[config.mk]
export PLATFORM = ihp-sg13g2
export DESIGN_NAME = d_e_pipe_reg
export DESIGN_NICKNAME = d
export VERILOG_FILES = /design/src/rtl/d_e_pipe_reg.sv
export SDC_FILE = /design/constraint.sdc
export NUM_CORES = 1
export LEC_CHECK = 0
export ABC_AREA = 1
export BUFFER_PORTS_ARGS = -buffer_cell sg13g2_buf_2
export CAP_MARGIN = 40
export CELL_PAD_IN_SITES_DETAIL_PLACEMENT = 0
export CELL_PAD_IN_SITES_GLOBAL_PLACEMENT = 2
export CORE_UTILIZATION = 27
export DETAILED_ROUTE_END_ITERATION = 10
export PLACE_DENSITY_LB_ADDON = 0.1
export SLEW_MARGIN = 10
export SYNTH_ARGS = -nofsm -noshare
export SYNTH_HDL_FRONTEND = slang
export SYNTH_SLANG_ARGS = --single-unit
export TNS_END_PERCENT = 50
[constraint.sdc]
create_clock -name clk -period 1.2 [get_ports clk]
set_clock_uncertainty 0.15 [all_clocks]
set_input_delay 0.12 -clock clk [delete_from_list [all_inputs] [get_ports clk]]
set_output_delay 0.12 -clock clk [all_outputs]
set_load 0.01 [all_outputs]
[src/rtl/d_e_pipe_reg.sv]
// rtl/d_e_pipe_reg.sv - Decode/Execute pipeline register with W-stage bypass, hold, flush and Tnew countdown
module d_e_pipe_reg #(
   parameter int DW = 32,
   parameter int AW = 5,
   parameter int TW = 2
) (
   input  logic          clk,
   input  logic          reset,
   input  logic          en,
   input  logic          flush,
   input  logic [DW-1:0] D_PC,
   input  logic [DW-1:0] D_Instr,
   input  logic [DW-1:0] D_RD1,
   input  logic [DW-1:0] D_RD2,
   input  logic [AW-1:0] D_A1,
   input  logic [AW-1:0] D_A2,
   input  logic [AW-1:0] D_A3,
   input  logic [DW-1:0] D_Ext,
   input  logic [TW-1:0] D_Tnew,
   input  logic          D_Valid,
   input  logic          W_RegWrite,
   input  logic [AW-1:0] W_A3,
   input  logic [DW-1:0] W_WD,
   output logic [DW-1:0] E_PC,
   output logic [DW-1:0] E_Instr,
   output logic [DW-1:0] E_RD1,
   output logic [DW-1:0] E_RD2,
   output logic [DW-1:0] E_Ext,
   output logic [AW-1:0] E_A1,
   output logic [AW-1:0] E_A2,
   output logic [AW-1:0] E_A3,
   output logic [TW-1:0] E_Tnew,
   output logic          E_Valid
);

   logic          w_live;
   logic          byp1_d, byp2_d, byp1_e, byp2_e;
   logic [DW-1:0] rd1_d, rd2_d;
   logic [TW-1:0] tnew_d;

   // Register 0 is hardwired, so a write to it must never be forwarded.
   assign w_live = W_RegWrite && (W_A3 != '0);
   assign byp1_d = w_live && (W_A3 == D_A1);
   assign byp2_d = w_live && (W_A3 == D_A2);
   assign byp1_e = w_live && (W_A3 == E_A1);
   assign byp2_e = w_live && (W_A3 == E_A2);

   assign rd1_d  = byp1_d ? W_WD : D_RD1;
   assign rd2_d  = byp2_d ? W_WD : D_RD2;
   assign tnew_d = (D_Tnew == '0) ? '0 : D_Tnew - TW'(1);

   always_ff @(posedge clk or negedge reset) begin
      if (!reset) begin
         E_PC    <= '0;
         E_Instr <= '0;
         E_RD1   <= '0;
         E_RD2   <= '0;
         E_Ext   <= '0;
         E_A1    <= '0;
         E_A2    <= '0;
         E_A3    <= '0;
         E_Tnew  <= '0;
         E_Valid <= 1'b0;
      end else if (flush) begin
         // Bubble keeps the PC so exception/return logic still sees the macro PC.
         E_PC    <= D_PC;
         E_Instr <= '0;
         E_RD1   <= '0;
         E_RD2   <= '0;
         E_Ext   <= '0;
         E_A1    <= '0;
         E_A2    <= '0;
         E_A3    <= '0;
         E_Tnew  <= '0;
         E_Valid <= 1'b0;
      end else if (en) begin
         E_PC    <= D_PC;
         E_Instr <= D_Instr;
         E_RD1   <= rd1_d;
         E_RD2   <= rd2_d;
         E_Ext   <= D_Ext;
         E_A1    <= D_A1;
         E_A2    <= D_A2;
         E_A3    <= D_A3;
         E_Tnew  <= tnew_d;
         E_Valid <= D_Valid;
      end else begin
         // Held operands pick up register-file writes that land during the stall.
         if (byp1_e) E_RD1 <= W_WD;
         if (byp2_e) E_RD2 <= W_WD;
      end
   end

endmodule

[ihp-sg13g2_excerpts/config.mk]
# Excerpt of ihp-sg13g2/config.mk
# A value set with ?= is a default, which the design's own settings replace.
export DONT_USE_CELLS += \
sg13g2_lgcp_1 \
sg13g2_sighold \
sg13g2_slgcp_1 \
sg13g2_dfrbp_2
export MIN_ROUTING_LAYER    ?= Metal2
export MAX_ROUTING_LAYER    ?= Metal5
[ihp-sg13g2_excerpts/tech.lef]
# Excerpt of ihp-sg13g2/lef/sg13g2_tech.lef
LAYER Metal2
  TYPE ROUTING ;
  DIRECTION VERTICAL ;
  PITCH 0.48 ;
  WIDTH 0.20 ;
END Metal2
LAYER Metal3
  TYPE ROUTING ;
  DIRECTION HORIZONTAL ;
  PITCH 0.42 ;
  WIDTH 0.20 ;
END Metal3
LAYER Metal4
  TYPE ROUTING ;
  DIRECTION VERTICAL ;
  PITCH 0.48 ;
  WIDTH 0.20 ;
END Metal4
LAYER Metal5
  TYPE ROUTING ;
  DIRECTION HORIZONTAL ;
  PITCH 0.42 ;
  WIDTH 0.20 ;
END Metal5
# Excerpt of ihp-sg13g2/lef/sg13g2_stdcell.lef
SITE CoreSite
  CLASS CORE ;
  SIZE 0.48 BY 3.78 ;
END CoreSite
[ihp-sg13g2_excerpts/setRC.tcl]
# Excerpt of ihp-sg13g2/setRC.tcl
# kohm/um and pF/um, for estimates until the routed wires are extracted.
set_layer_rc -layer Metal2 -resistance 2.53519E-03 -capacitance 1.69121E-04
set_layer_rc -layer Metal3 -resistance 1.54329E-03 -capacitance 1.82832E-04
set_layer_rc -layer Metal4 -resistance 6.31424E-04 -capacitance 1.66454E-04
set_layer_rc -layer Metal5 -resistance 6.84051E-04 -capacitance 8.57431E-05
set_wire_rc -signal -resistance 2.07259E-03 -capacitance 1.73072E-04
set_wire_rc -clock -resistance 2.48603E-03 -capacitance 1.44812E-04
[ihp-sg13g2_excerpts/cells.lib]
/* Excerpt of the cell library that the flow read, with its values unchanged. It holds, for a
   selection of cell families, the type with the most instances after synthesis of the first run. It
   also covers part of the worst setup path after layout of the first run. Delay tables are given
   for some arcs of that path. Further tables are examples, with their first few index points only.
   Everything else is left out. */
/* ihp-sg13g2/lib/sg13g2_stdcell_typ_1p20V_25C.lib */
library (sg13g2_stdcell_typ_1p20V_25C) {
  delay_model : table_lookup;
  capacitive_load_unit (1,pf);
  leakage_power_unit : "1pW";
  time_unit : "1ns";
  voltage_unit : "1V";
  nom_temperature : 25;
  nom_voltage : 1.2;
  operating_conditions (sg13g2_stdcell_typ_1p20V_25C) {
    process : 1;
    temperature : 25;
    voltage : 1.2;
  }
  power_lut_template (POWER_7x7ds1) {
    variable_1 : input_transition_time;
    variable_2 : total_output_net_capacitance;
  }
  lu_table_template (TIMING_DELAY_7x7ds1) {
    variable_1 : input_net_transition;
    variable_2 : total_output_net_capacitance;
  }
  power_lut_template (passive_POWER_7x1ds1) {
    variable_1 : input_transition_time;
  }
  cell (sg13g2_buf_1) {
    area : 7.2576;
    cell_leakage_power : 110.317;
    pin (X) {
      direction : "output";
      function : "A";
      max_capacitance : 0.3;
    }
    pin (A) {
      direction : "input";
      capacitance : 0.00226339;
    }
  }
  cell (sg13g2_dfrbpq_1) {
    area : 48.9888;
    cell_leakage_power : 510.516;
    pin (Q) {
      direction : "output";
      function : "IQ";
      max_capacitance : 0.3;
      timing () {
        related_pin : "CLK";
        timing_sense : non_unate;
        timing_type : rising_edge;
        cell_fall (TIMING_DELAY_7x7ds1) {
          index_1 ("0.0186, 0.0966, 0.174, 0.3294, 0.6408, 1.263, 2.5074");
          index_2 ("0.001, 0.0234, 0.039, 0.0648, 0.108, 0.18, 0.3");
          values ( \
            "0.154285, 0.209118, 0.243731, 0.300859, 0.396453, 0.555453, 0.820278", \
            "0.191894, 0.246853, 0.281603, 0.338701, 0.434144, 0.593605, 0.857955", \
            "0.217177, 0.272107, 0.306819, 0.363899, 0.459339, 0.618299, 0.883161", \
            "0.253708, 0.308658, 0.343414, 0.400468, 0.495945, 0.654813, 0.919667", \
            "0.304544, 0.359502, 0.394272, 0.451322, 0.546755, 0.705678, 0.97054", \
            "0.373717, 0.428682, 0.463415, 0.520528, 0.615938, 0.774976, 1.03977", \
            "0.460282, 0.51517, 0.549932, 0.607023, 0.702482, 0.861511, 1.12629" \
          );
        }
      }
    }
    pin (CLK) {
      direction : "input";
      capacitance : 0.00276968;
      internal_power () {
        rise_power (passive_POWER_7x1ds1) {
          index_1 ("0.0186, 0.0966, 0.174");
          values ( \
            "0.0110468, 0.0106605, 0.0106869" \
          );
        }
      }
    }
    pin (D) {
      direction : "input";
      capacitance : 0.00141962;
    }
    pin (RESET_B) {
      direction : "input";
      capacitance : 0.00508666;
    }
    ff (IQ,IQN) {
      clear : "RESET_B'";
      clocked_on : "CLK";
      next_state : "D";
    }
  }
  cell (sg13g2_inv_1) {
    area : 5.4432;
    cell_leakage_power : 63.0032;
    pin (Y) {
      direction : "output";
      function : "!(A)";
      max_capacitance : 0.3;
    }
    pin (A) {
      direction : "input";
      capacitance : 0.00286745;
    }
  }
  cell (sg13g2_nand2_1) {
    area : 7.2576;
    cell_leakage_power : 81.2456;
    pin (Y) {
      direction : "output";
      function : "!(A*B)";
      max_capacitance : 0.3;
      timing () {
        related_pin : "A";
        timing_sense : negative_unate;
        timing_type : combinational;
        cell_rise (TIMING_DELAY_7x7ds1) {
          index_1 ("0.0186, 0.0966, 0.174, 0.3294, 0.6408, 1.263, 2.5074");
          index_2 ("0.001, 0.0234, 0.039, 0.0648, 0.108, 0.18, 0.3");
          values ( \
            "0.022718, 0.0868603, 0.130096, 0.20142, 0.320847, 0.520133, 0.85146", \
            "0.0437056, 0.129513, 0.174291, 0.246105, 0.365471, 0.565524, 0.89649", \
            "0.0541793, 0.163308, 0.213434, 0.287968, 0.407899, 0.606988, 0.938816", \
            "0.0673349, 0.215685, 0.278617, 0.36541, 0.493274, 0.695091, 1.0268", \
            "0.0822709, 0.29173, 0.37664, 0.49014, 0.644312, 0.865312, 1.20561", \
            "0.0964593, 0.388683, 0.511224, 0.665425, 0.871485, 1.1448, 1.53076", \
            "0.10454, 0.507495, 0.681373, 0.905076, 1.19194, 1.56387, 2.05647" \
          );
        }
      }
      internal_power () {
        related_pin : "B";
        rise_power (POWER_7x7ds1) {
          index_1 ("0.0186, 0.0966, 0.174");
          index_2 ("0.001, 0.0234");
          values ( \
            "0.00191815, 0.00206323", \
            "0.00176814, 0.00192937", \
            "0.00188254, 0.00186873" \
          );
        }
      }
    }
    pin (A) {
      direction : "input";
      capacitance : 0.00288593;
    }
    pin (B) {
      direction : "input";
      capacitance : 0.00297812;
    }
  }
  cell (sg13g2_nor3_2) {
    area : 16.3296;
    pin (Y) {
      direction : "output";
      function : "!(A+B+C)";
      max_capacitance : 0.6;
      timing () {
        related_pin : "A";
        timing_sense : negative_unate;
        timing_type : combinational;
        cell_rise (TIMING_DELAY_7x7ds1) {
          index_1 ("0.0186, 0.0966, 0.174, 0.3294, 0.6408, 1.263, 2.5074");
          index_2 ("0.001, 0.0468, 0.078, 0.1296, 0.216, 0.36, 0.6");
          values ( \
            "0.0698204, 0.274513, 0.411829, 0.638429, 1.01783, 1.65016, 2.70379", \
            "0.0948904, 0.301871, 0.439684, 0.66699, 1.04692, 1.67923, 2.73304", \
            "0.109775, 0.323608, 0.461461, 0.688967, 1.06903, 1.70201, 2.75691", \
            "0.128533, 0.362803, 0.502901, 0.731004, 1.11134, 1.74478, 2.79978", \
            "0.149125, 0.428172, 0.57874, 0.814054, 1.19694, 1.83053, 2.88534", \
            "0.168562, 0.527175, 0.698296, 0.957682, 1.35908, 2.00138, 3.05584", \
            "0.199321, 0.666973, 0.881741, 1.18385, 1.63132, 2.31513, 3.39595" \
          );
        }
      }
    }
    pin (A) {
      direction : "input";
      capacitance : 0.00575969;
    }
    pin (B) {
      direction : "input";
      capacitance : 0.0057518;
    }
    pin (C) {
      direction : "input";
      capacitance : 0.00557185;
    }
  }
  cell (sg13g2_o21ai_1) {
    area : 9.072;
    cell_leakage_power : 126.64;
    pin (Y) {
      direction : "output";
      function : "!((A1+A2)*B1)";
      max_capacitance : 0.3;
    }
    pin (A1) {
      direction : "input";
      capacitance : 0.00337155;
    }
    pin (A2) {
      direction : "input";
      capacitance : 0.0033406;
    }
    pin (B1) {
      direction : "input";
      capacitance : 0.00320963;
    }
  }
}
== Use of the excerpt's cells after synthesis of the first run ==
Instances and area
  nand2_1: number 306, area 2220.8 µm²
  dfrbpq_1: number 178, area 8720.0 µm²
  inv_1: number 163, area 887.2 µm²
  o21ai_1: number 82, area 743.9 µm²
  buf_1: number 37, area 268.5 µm²
  nor3_2: number 2, area 32.7 µm²
  other types (15): number 212, area 2556.5 µm²
  all cells: number 980, area 15429.7 µm²

== Slew, load and delay along the final worst setup path of the first run ==
Extracted parasitics: loads include the wires, and delays are computed at the effective capacitance, not at the whole load.
Launch
  kind: register to register
  clock arrival at the launching flip-flop: 0.3672 ns
Arc by arc
  dfrbpq_1: pins CLK->Q, transitions rise->fall, input wire delay 0.0000 ns, input slew 0.0291 ns, load 0.0126 pF, arc delay 0.1877 ns, arrival at the output 0.5548 ns
  xor2_1: pins B->X, transitions fall->fall, input wire delay 0.0001 ns, input slew 0.0469 ns, load 0.0078 pF, arc delay 0.1110 ns, arrival at the output 0.6659 ns
  nor3_2: pins A->Y, transitions fall->rise, input wire delay 0.0001 ns, input slew 0.0690 ns, load 0.0078 pF, arc delay 0.1166 ns, arrival at the output 0.7826 ns
  a21oi_2: pins A1->Y, transitions rise->fall, input wire delay 0.0001 ns, input slew 0.0895 ns, load 0.0127 pF, arc delay 0.0895 ns, arrival at the output 0.8722 ns
  nor2_2: pins B->Y, transitions fall->rise, input wire delay 0.0002 ns, input slew 0.0644 ns, load 0.0182 pF, arc delay 0.1013 ns, arrival at the output 0.9737 ns
  buf_8: pins A->X, transitions rise->rise, input wire delay 0.0004 ns, input slew 0.0955 ns, load 0.0423 pF, arc delay 0.1092 ns, arrival at the output 1.0834 ns
  buf_16: pins A->X, transitions rise->rise, input wire delay 0.0007 ns, input slew 0.0362 ns, load 0.0488 pF, arc delay 0.0736 ns, arrival at the output 1.1577 ns
  buf_16: pins A->X, transitions rise->rise, input wire delay 0.0013 ns, input slew 0.0262 ns, load 0.0170 pF, arc delay 0.0628 ns, arrival at the output 1.2218 ns
  nand3_1: pins A->Y, transitions rise->fall, input wire delay 0.0001 ns, input slew 0.0186 ns, load 0.0077 pF, arc delay 0.0848 ns, arrival at the output 1.3067 ns
  nand2_1: pins A->Y, transitions fall->rise, input wire delay 0.0001 ns, input slew 0.0859 ns, load 0.0020 pF, arc delay 0.0444 ns, arrival at the output 1.3513 ns
End of the path
  data arrival time: 1.3513 ns
  required time: 1.2951 ns
  slack: -0.0562 ns

==> results by group, run 1 <==
Status
  – Status: finished, violations left
  – Violated checks: max-fanout violations, negative setup slack

Clocking
  – Clock buffer depth: 3
  – CTS sink count: around 180
  – CTS tree: built
  – Skew-Pair Late Insertion Delay: about 370 ps
  – H-tree lvl count: 5
  – Cts bufs inserted: between 40 and 50
  – Clk root buf: buf_8
  – Clock transition at the registers of the reported paths: around 30 ps

Finish
  – Layout area overhead: 67.60%
  – Share of layout cells above drive strength 1: 0.3192
  – Nets: 1981
  – Final Util: 0.4625
  – # fillers: about 3400
  – Antenna cell count: 0
  – Final Instance Area: between 0.02 and 0.03 mm^2

Power and ir drop
  – Clk pwr share: 0.358
  – Leakage: ~2100 nW
  – Sw power: about 3.2 mW
  – Logic pwr share: 0.132
  – Sw Share: 0.1884
  – Worst vdd ir: around 13 mV
  – Power Dens Cells: ~660 mW/mm^2
  – Int Pwr: about 14 mW
  – Reg power frac: 0.509
  – Total power: roughly 17 mW

Worst setup path
  – Slowest cell delay on critical path: roughly 190 ps
  – Crit path launch type: flop
  – R2R setup slack: -60 ps
  – Critical Path End Type: flop
  – Critical path type: flop to flop
  – Critical path cell sequence: xor2_1, nor3_2, a21oi_2, nor2_2, buf_8, buf_16, buf_16, nand3_1, nand2_1
  – Most used cell, CP: buf_16
  – Slowest-stage cell, CP: dfrbpq_1
  – Critical path arrival: 1350 ps
  – Reg2Reg Depth: 9
  – Critical path peak fanout: 4
  – FF-to-FF Start: E_A1[3]
  – Worst R2R End: E_RD1[18]
  – Worst path required time: 1300 ps

Yosys
  – Register area share after synthesis: 0.5651
  – Gate Count Post-Synth: ~1000
  – Syn. warnings: 1
  – Mapped Nets: 1200
  – Synthesized area: around 0.015 mm^2
  – Netlist cell types: 21
  – Mapped Avg Cell Area: 15.74 um^2
  – #FFs+latches synth: 178

Die
  – Die ar.: between 0.07 and 0.08 mm^2
  – Row count: 62
  – Core area: 0.05591 mm^2
  – # IOs: around 400
  – Initial Util: 0.2760
  – Tapcells: 0
  – Die width: approximately 270 um
  – Die H: roughly 270 um

Timing
  – TNS Setup: -591.1 ps
  – Max-fanout violation count: 1
  – WHS: around 40 ps
  – Final setup viols: 27
  – Unrepaired setup endpoints after global routing: true
  – Slew at the pin closest to its max-slew limit: ~210 ps
  – Slew Viols, Final: 0
  – Crit share post-route: 1.047
  – Final hold violation count: 0
  – Crit path time final: about 1300 ps
  – Relative slew slack: 0.9168
  – Highest clock rate: 796.1 MHz
  – Final WS setup: -56.20 ps

Route
  – Pre-antenna DRT Iters: 4
  – Number of vias per cell: 4.862
  – 1st-iter DRT viols: 310
  – Routed Antenna Nets: 0
  – DRC viols: 0
  – Routed wl Metal4: 255 um
  – Total Wirelength: just over 50000 um
  – DR WL Metal3: approximately 24000 um
  – Via count: 8620
  – Wl on Metal2: between 20000 and 30000 um
  – WL per Instance: about 29 um

Place
  – Placed cell areas: slightly above 0.02 mm^2
  – Placer Congestion: a little under 0.6
  – HPWL Detailed: roughly 40000 um
  – Port Buffers: roughly 400

Min path
  – Hold Crit Class: input port to flop
  – Worst hold stages: 6
  – Endpoint, Worst Hold: E_Ext[13]
  – Hold_sp: flush

Global routing
  – Grt total ovfl: 0
  – Total GRT Usage: 0.08723
  – First-pass GRT wire length: approximately 74000 um
  – Initial antenna violation count: 0
  – Vias in the first global route: ~10000
  – Largest net degree at the start of global routing: 17

Flow run
  – Max-capacitance violation count: 0
==> timing repair <==
action,CTS,global route
setup buffers,5,3
hold endpoints to repair,199,0
pin swaps,8,10
hold buffers,214,0
resized for setup,25,33
endpoints found under the setup margin,57,64
==> logic make-up after synthesis <==
kind of cell / share of synthesized area
buffers and inverters: 0.1024
AND/OR/NAND/NOR: 0.2259
multiplexers: 0.03763
flip-flops: 0.5651
AO/OA/AOI/OAI: 0.05009
XOR/XNOR: 0.01881
==> how the worst max path moves through the flow <==
stage / start / depth (start not counted) / slack [ps] / endpoint
6_report: E_A1[3] / 9 / -60 / E_RD1[18]
5_1_grt: E_A1[0] / 10 / -160 / E_RD1[19]
4_1_cts: E_A1[2] / 10 / -80 / E_RD1[24]
3_5_place_dp: W_A3[3] / 10 / -210 / E_RD1[19]
3_3_place_gp: W_A3[3] / 10 / -230 / E_RD1[19]
2_1_floorplan: E_A2[1] / 8 / 50 / E_RD2[26]
==> critical path: cells and delay by family, from the launching register on <==
| kind | cells | cell delay [ps] |
|---|---|---|
| AND/OR/NAND/NOR | 4 | 340 |
| buffers and inverters | 3 | 240 |
| flip-flops | 1 | 190 |
| XOR/XNOR | 1 | 110 |
| AO/OA/AOI/OAI | 1 | 90 |
==> stage by stage <==
step	worst slack, ps	cells
3_5_place_dp	-214.7	1488
5_1_grt	-162.7	1773
3_3_place_gp	-233.6	1488
2_1_floorplan	46.26	980
4_1_cts	-77.89	1770
6_report	-56.20	1773
==> final cells by class <==
cell class,count,area (um^2),area share
inverter,164,894.5,0.03459
multi-input combinational,577,5173,0.2000
clock buffer,49,1504,0.05816
clock inverter,14,76.20,0.002947
sequential,178,8724,0.3373
timing repair buffer,791,9489,0.3669
==> routing by layer <==
| layer | global-route usage | share of wire |
|---|---|---|
| Metal5 | 0 | 0 |
| Metal4 | 0 | 0.0050 |
| Metal2 | 0.2054 | 0.52 |
| Metal3 | 0.1487 | 0.47 |
==> state kept, by name, summed over array words and instances, names as in the netlist <==
| name | flops |
|---|---|
| E_Valid | 1 |
| E_Ext | 32 |
| E_A3 | 5 |
| E_RD2 | 32 |
| E_A2 | 5 |
| E_PC | 32 |
| E_RD1 | 32 |
| E_A1 | 5 |
| E_Instr | 32 |
| E_Tnew | 2 |
==> power by group through the flow <==
stage	sequential (mW)	combinational, mW	clock [mW]
floorplan	8.77	0.569	0
global placement	8.71	1.70	0
detailed placement	8.71	1.70	0
CTS	8.65	2.21	6.20
global route	8.67	2.45	6.50
finish	8.65	2.24	6.08
==> cell usage after synthesis <==
cell / n / area share
nor2_2: 8 / 0.0056
nor2b_1: 1 / 0.00059
buf_8: 13 / 0.020
nand2_1: 306 / 0.14
nor2_1: 1 / 0.00047
inv_1: 163 / 0.058
xor2_1: 12 / 0.011
o21ai_1: 82 / 0.048
mux2_1: 32 / 0.038
buf_4: 2 / 0.0019
buf_1: 37 / 0.017
buf_2: 9 / 0.0053
nor3_1: 2 / 0.0012
nand2_2: 5 / 0.0035
nor3_2: 2 / 0.0021
xnor2_1: 8 / 0.0075
inv_2: 1 / 0.00047
nand3_1: 115 / 0.068
dfrbpq_1: 178 / 0.57
nand3b_1: 1 / 0.00082
a21oi_2: 2 / 0.0019
==> layout by cell type (no fill, tap or decap), drive strengths merged <==
master       instances
o21ai               82
nor2                 9
mux2                32
dfrbpq             178
xor2                12
xnor2                8
buf                626
nor3                 4
a21oi                2
nand3b               1
inv                178
dlygate4sd3        214
nand3              115
nand2              311
nor2b                1
Note: power is estimated with default switching activity, not from simulation.
==> inputs of run 2 (changes only) <==
--- a/config.mk
+++ b/config.mk
@@ -12,7 +12,7 @@
 export CELL_PAD_IN_SITES_GLOBAL_PLACEMENT = 2
 export CORE_UTILIZATION = 27
 export DETAILED_ROUTE_END_ITERATION = 10
-export PLACE_DENSITY_LB_ADDON = 0.1
+export PLACE_DENSITY = 0.79
 export SLEW_MARGIN = 10
 export SYNTH_ARGS = -nofsm -noshare
 export SYNTH_HDL_FRONTEND = slang
==> results by group, run 2 (synthesized netlist as in run 1, its figures left out) <==
Global routing
  – Initial antenna violation count: 0 (unchanged)
  – Largest net degree at the start of global routing: 17 (unchanged)
  – Vias in the first global route: 9912 (+1.1%)
  – Grt total ovfl: 0 (unchanged)
  – First-pass GRT wire length: 75840 um (+2.2%)
  – Total GRT Usage: 0.08898 (+0.001755)

Worst setup path
  – Slowest cell delay on critical path: 190 ps (about the same)
  – CP top delay family: simple AND/OR/NAND/NOR gates
  – Crit path launch type: flop
  – Buf+Inv Stages, Crit Path: 3 (unchanged)
  – Critical path cell sequence: xor2_1, nor3_2, a21oi_2, nor2_2, buf_8, buf_16, buf_8, nand3_1, nand2_1
  – Slowest-stage cell, CP: dfrbpq_2
  – Worst path required time: 1310 ps (about the same)
  – Critical Path End Type: flop
  – Most used cell, CP: buf_8
  – Critical path type: flop to flop
  – Critical path arrival: 1370 ps (+20 ps)
  – Critical path peak fanout: 8 (+4)

Power and ir drop
  – Total power: 16.90 mW (-0.40%)
  – Worst vdd ir: 17.11 mV (+27%)
  – Reg power frac: 0.513 (+0.004)
  – Logic pwr share: 0.131 (about the same)
  – Sw power: 3.166 mW (-0.98%)
  – Power Dens Cells: 659.2 mW/mm^2 (+0.47%)
  – Int Pwr: 13.73 mW (-0.26%)
  – Leakage: 2127 nW (+2.0%)
  – Clk pwr share: 0.357 (about the same)
  – Sw Share: 0.1873 (-0.001102)

Route
  – Via count: 8979 (+4.2%)
  – Routed Antenna Nets: 0 (unchanged)
  – Total Wirelength: 51680 um (+1.7%)
  – WL per Instance: 29.29 um (+2.2%)
  – 1st-iter DRT viols: 401 (+29%)
  – Number of vias per cell: 5.090 (+4.7%)
  – Pre-antenna DRT Iters: 4 (unchanged)
  – DRC viols: 0 (unchanged)

Finish
  – Share of layout cells above drive strength 1: 0.3197 (+0.0004950)
  – Nets: 1972 (-0.45%)
  – Most common cell after layout, fill and taps aside: buf_2
  – Most frequent cells in the layout: 425 x buf_2, 293 x nand2_1, 213 x dlygate4sd3_1
  – Antenna cell count: 0 (unchanged)
  – Layout area overhead: 66.16%
  – # fillers: 3289 (-4.3%)

Clocking
  – Cts bufs inserted: 49 (unchanged)
  – Clk root buf: buf_8
  – CTS tree: built
  – Clock transition at the registers of the reported paths: 30 ps (about the same)
  – H-tree lvl count: 5 (unchanged)
  – Clock buffer depth: 3 (unchanged)
  – Skew-Pair Late Insertion Delay: 370 ps (about the same)
  – CTS sink count: 178 (unchanged)

Die
  – Die width: 274.1 um (unchanged)
  – Die H: 274.1 um (unchanged)
  – Initial Util: 0.2760 (unchanged)
  – Row count: 62 (unchanged)
  – Tapcells: 0 (unchanged)
  – Die ar.: 0.07511 mm^2 (unchanged)
  – # IOs: 398 (unchanged)
  – Core area: 0.05591 mm^2 (unchanged)

Status
  – Status: finished, violations left
  – Violated checks: max-fanout violations, negative setup slack

Timing
  – Final WS setup: -62.87 ps (-6.672 ps)
  – Unrepaired setup endpoints after global routing: true
  – Crit path time final: 1263 ps (+6.672 ps)
  – Relative slew slack: 0.8878 (-0.02903)
  – Slew Viols, Final: 0 (unchanged)
  – Max-fanout violation count: 1 (unchanged)
  – Final hold violation count: 0 (unchanged)
  – Slew at the pin closest to its max-slew limit: 281.4 ps (+72.79 ps)
  – Crit share post-route: 1.052 (+0.005560)
  – WHS: 24.04 ps (-16.40 ps)
  – Final setup viols: 24 (-11%)
  – Highest clock rate: 791.8 MHz (-0.53%)

Flow run
  – Max-capacitance violation count: 0 (unchanged)

Place
  – Placer Congestion: 0.5984 (+2.2%)
  – Port Buffers: 397 (unchanged)
  – HPWL Detailed: 39560 um (-1.6%)

Min path
  – Hold Crit Class: input port to flop
==> run 2: cell count changes in the layout (fill, tap and decap cells not counted), moves of 2 or more <==
cell	change
buf_1	-2
dfrbpq_1	-3
buf_8	+7
buf_16	-7
buf_2	-7
dfrbpq_2	+3
==> run 2: final cells by class <==
cell class	count	area (um^2)	share of cell area
Timing Repair Buffer	782	9257	0.3611
Clock buffer	49	1504	0.05867
Multi-Input combinational cell	577	5176	0.2019
Clock inverter	14	76.20	0.002972
Inverter	164	894.5	0.03489
Sequential cell	178	8729	0.3405
==> run 2: worst reg2reg max path: cells and delay by family, from the launching register on <==
| kind | cells | stage delay, ps |
|---|---|---|
| DFF | 1 | 190 |
| buffers and inverters | 3 | 250 |
| AOI/OAI and AO/OA | 1 | 90 |
| xor gates and xnor gates | 1 | 110 |
| and+or+nand+nor | 4 | 350 |
==> run 2: stage by stage <==
stage / utilization / cells / setup WS, ps / setup TNS, ps / area (um^2)
6_report: 0.4586 / 1764 / -62.87 / -851.0 / 25640
2_1_floorplan: - / 980 / 46.26 / 0 / 15430
3_3_place_gp: 0.3629 / 1483 / -193.7 / -8295 / 20290
3_5_place_dp: 0.3629 / 1483 / -215.5 / -8834 / 20290
5_1_grt: 0.4586 / 1764 / -146.8 / -4892 / 25640
4_1_cts: 0.4551 / 1762 / -63.14 / -1196 / 25440
==> run 2: what timing repair did <==
action	in CTS	in global routing
hold buffers	213	0
endpoints found under the hold margin	187	0
resized for setup	7	29
setup buffers	4	2
pin swaps	6	9
endpoints found under the setup margin	47	63
==> run 2: worst paths after layout <==
check                           depth (start not counted)  slack [ps]      start         to
worst max-delay path                                    9         -60    E_A1[1]  E_RD1[23]
worst min-delay path                                    6          20      flush  E_RD2[24]
worst max register to register                          9         -60    E_A1[1]  E_RD1[23]
worst min register to register                          2         140  E_RD1[25]  E_RD1[25]
max in group asynchronous                               4         190      reset   E_RD2[1]
min in group asynchronous                               3         360      reset  E_RD1[11]
==> run 2: power groups by stage <==
stage | Combinational, mW | Clock, mW | Sequential (mW)
finish | 2.21 | 6.03 | 8.67
global route | 2.40 | 6.45 | 8.69
CTS | 2.17 | 6.16 | 8.66
detailed placement | 1.72 | 0 | 8.72
global placement | 1.71 | 0 | 8.72
floorplan | 0.569 | 0 | 8.77
==> run 2: metal layers <==
layer,routed length (um),GRT usage,vias to the layer above
Metal5,7,0,-
Metal4,886,0.002722,4
Metal3,24210,0.1508,128
Metal2,26580,0.2080,4134
Metal1,-,-,4713
==> inputs of run 3 (changes only) <==
--- a/config.mk
+++ b/config.mk
@@ -13,6 +13,7 @@
 export CORE_UTILIZATION = 27
 export DETAILED_ROUTE_END_ITERATION = 10
 export PLACE_DENSITY = 0.79
+export SETUP_SLACK_MARGIN = 0.1
 export SLEW_MARGIN = 10
 export SYNTH_ARGS = -nofsm -noshare
 export SYNTH_HDL_FRONTEND = slang
==> results by group, run 3 (synthesized netlist as in run 1, its figures left out) <==
Status
  – Status: finished, violations left
  – Violated checks: max-fanout violations, negative setup slack

Worst setup path
  – Worst path required time: 1300 ps (about the same)
  – Critical path type: flop to flop
  – Slowest-stage cell, CP: dfrbpq_2
  – Crit path launch type: flop
  – Critical path peak fanout: 8 (unchanged)
  – CP top delay family: simple AND/OR/NAND/NOR gates
  – Buf+Inv Stages, Crit Path: 3 (unchanged)
  – Critical path cell sequence: xor2_1, nor3_2, a21oi_2, buf_8, nor2_2, buf_8, buf_8, nand3_1, nand2_1
  – Most used cell, CP: buf_8
  – Critical path arrival: 1360 ps (about the same)
  – Critical Path End Type: flop
  – Slowest cell delay on critical path: 190 ps (about the same)

Route
  – 1st-iter DRT viols: 306 (-24%)
  – DRC viols: 0 (unchanged)
  – Routed Antenna Nets: 0 (unchanged)
  – Number of vias per cell: 5.034 (-1.1%)
  – Total Wirelength: 52120 um (+0.85%)
  – Via count: 8885 (-1.0%)
  – WL per Instance: 29.53 um (+0.80%)
  – Pre-antenna DRT Iters: 4 (unchanged)

Die
  – Core area: 0.05591 mm^2 (unchanged)
  – Die H: 274.1 um (unchanged)
  – Tapcells: 0 (unchanged)
  – # IOs: 398 (unchanged)
  – Row count: 62 (unchanged)
  – Die width: 274.1 um (unchanged)
  – Initial Util: 0.2760 (unchanged)
  – Die ar.: 0.07511 mm^2 (unchanged)

Timing
  – Slew Viols, Final: 0 (unchanged)
  – Slew at the pin closest to its max-slew limit: 260.7 ps (-20.71 ps)
  – Final hold violation count: 0 (unchanged)
  – Crit share post-route: 1.045 (-0.007576)
  – Final WS setup: -53.78 ps (+9.091 ps)
  – Max-fanout violation count: 1 (unchanged)
  – Relative slew slack: 0.8960 (+0.008261)
  – Crit path time final: 1254 ps (-9.091 ps)
  – Final setup viols: 32 (+33%)
  – Unrepaired setup endpoints after global routing: true
  – Highest clock rate: 797.6 MHz (+0.73%)

Global routing
  – Initial antenna violation count: 0 (unchanged)
  – First-pass GRT wire length: 76620 um (+1.0%)
  – Grt total ovfl: 0 (unchanged)
  – Largest net degree at the start of global routing: 17 (unchanged)
  – Vias in the first global route: 9921 (+0.091%)
  – Total GRT Usage: 0.09016 (+0.001178)

Power and ir drop
  – Total power: 16.94 mW (+0.25%)
  – Reg power frac: 0.511 (-0.002)
  – Power Dens Cells: 660.6 mW/mm^2 (+0.21%)
  – Leakage: 2121 nW (-0.25%)
  – Worst vdd ir: 40.33 mV (+140%)
  – Int Pwr: 13.74 mW (about the same)
  – Clk pwr share: 0.359 (+0.002)
  – Logic pwr share: 0.130 (about the same)
  – Sw power: 3.201 mW (+1.1%)
  – Sw Share: 0.1889 (+0.001633)

Place
  – HPWL Detailed: 40300 um (+1.9%)
  – Setup slack after placement: -280.2 ps (-64.70 ps)
  – Placer Congestion: 0.6067 (+1.4%)
  – Port Buffers: 397 (unchanged)

Clocking
  – CTS sink count: 178 (unchanged)
  – Clk root buf: buf_8
  – H-tree lvl count: 5 (unchanged)
  – Cts bufs inserted: 49 (unchanged)
  – Clock transition at the registers of the reported paths: 30 ps (about the same)
  – Skew-Pair Late Insertion Delay: 370 ps (about the same)
  – Clock buffer depth: 3 (unchanged)
  – CTS tree: built

Finish
  – Most common cell after layout, fill and taps aside: buf_2
  – Final Util: 0.4588 (about the same)
  – Share of layout cells above drive strength 1: 0.3280 (+0.008317)
  – Most frequent cells in the layout: 441 x buf_2, 297 x nand2_1, 212 x dlygate4sd3_1
  – Antenna cell count: 0 (unchanged)
  – Layout area overhead: 66.23% (about the same)
  – Nets: 1972 (unchanged)

Flow run
  – Max-capacitance violation count: 0 (unchanged)

Min path
  – Hold Crit Class: input port to flop
-- run 3: per-layer routing --
layer | global-route usage | wire (um) | share of wire
Metal5 | 0 | 0 | 0
Metal2 | 0.2177 | 27500 | 0.53
Metal3 | 0.1466 | 23610 | 0.45
Metal4 | 0.003629 | 1002 | 0.019
-- run 3: area by class of cell --
type	count	area, um^2
Clock buffer	50	1511
Sequential cell	178	8735
Timing Repair Buffer	782	9253
Multi-Input combinational cell	577	5176
Fill cell	3328	30260
Clock inverter	14	76.20
Inverter	164	896.3
-- run 3: final timing paths --
| check | from | end | slack (ps) | cells after the start |
|---|---|---|---|---|
| setup / recovery | E_A2[4] | E_RD2[20] | -50 | 9 |
| hold / removal | flush | E_RD1[20] | 90 | 6 |
| setup reg to reg | E_A2[4] | E_RD2[20] | -50 | 9 |
| hold reg to reg | E_RD1[26] | E_RD1[26] | 130 | 2 |
| max in group asynchronous | reset | E_RD1[0] | 300 | 5 |
| min in group asynchronous | reset | E_Instr[1] | 340 | 4 |
-- run 3: repair_timing --
action                                  4_1_cts  5_1_grt
setup buffers                                 5        1
endpoints found under the hold margin       193        0
pin swaps                                     8       11
endpoints found under the setup margin       64       66
hold buffers                                212        0
resized for setup                            24       11
-- run 3: power groups by stage --
| stage | sequential (mW) | clock [mW] | combinational, mW |
|---|---|---|---|
| finish | 8.66 | 6.08 | 2.20 |
| detailed placement | 8.72 | 0 | 1.70 |
| global route | 8.69 | 6.48 | 2.39 |
| floorplan | 8.78 | 0 | 0.584 |
| CTS | 8.66 | 6.19 | 2.20 |
| global placement | 8.72 | 0 | 1.68 |
-- run 3: tightest hold or removal path: stages --
cell     delay (ps)
buf_2            70
buf_1           140
nor2_2           60
buf_8           100
nand3_1          40
nand2_1          40
-- run 3: per-stage QoR --
stage / setup TNS (ps) / hold WS [ps] / cells / instance area [um^2]
after floorplan: 0 / 67.01 / 980 / 15550
after global placement: -17750 / 130.7 / 1481 / 20230
after detailed placement: -20190 / 132.0 / 1483 / 20240
after CTS: -442.7 / 81.90 / 1764 / 25570
after global routing: -4715 / 93.42 / 1765 / 25650
final: -1257 / 94.12 / 1765 / 25650
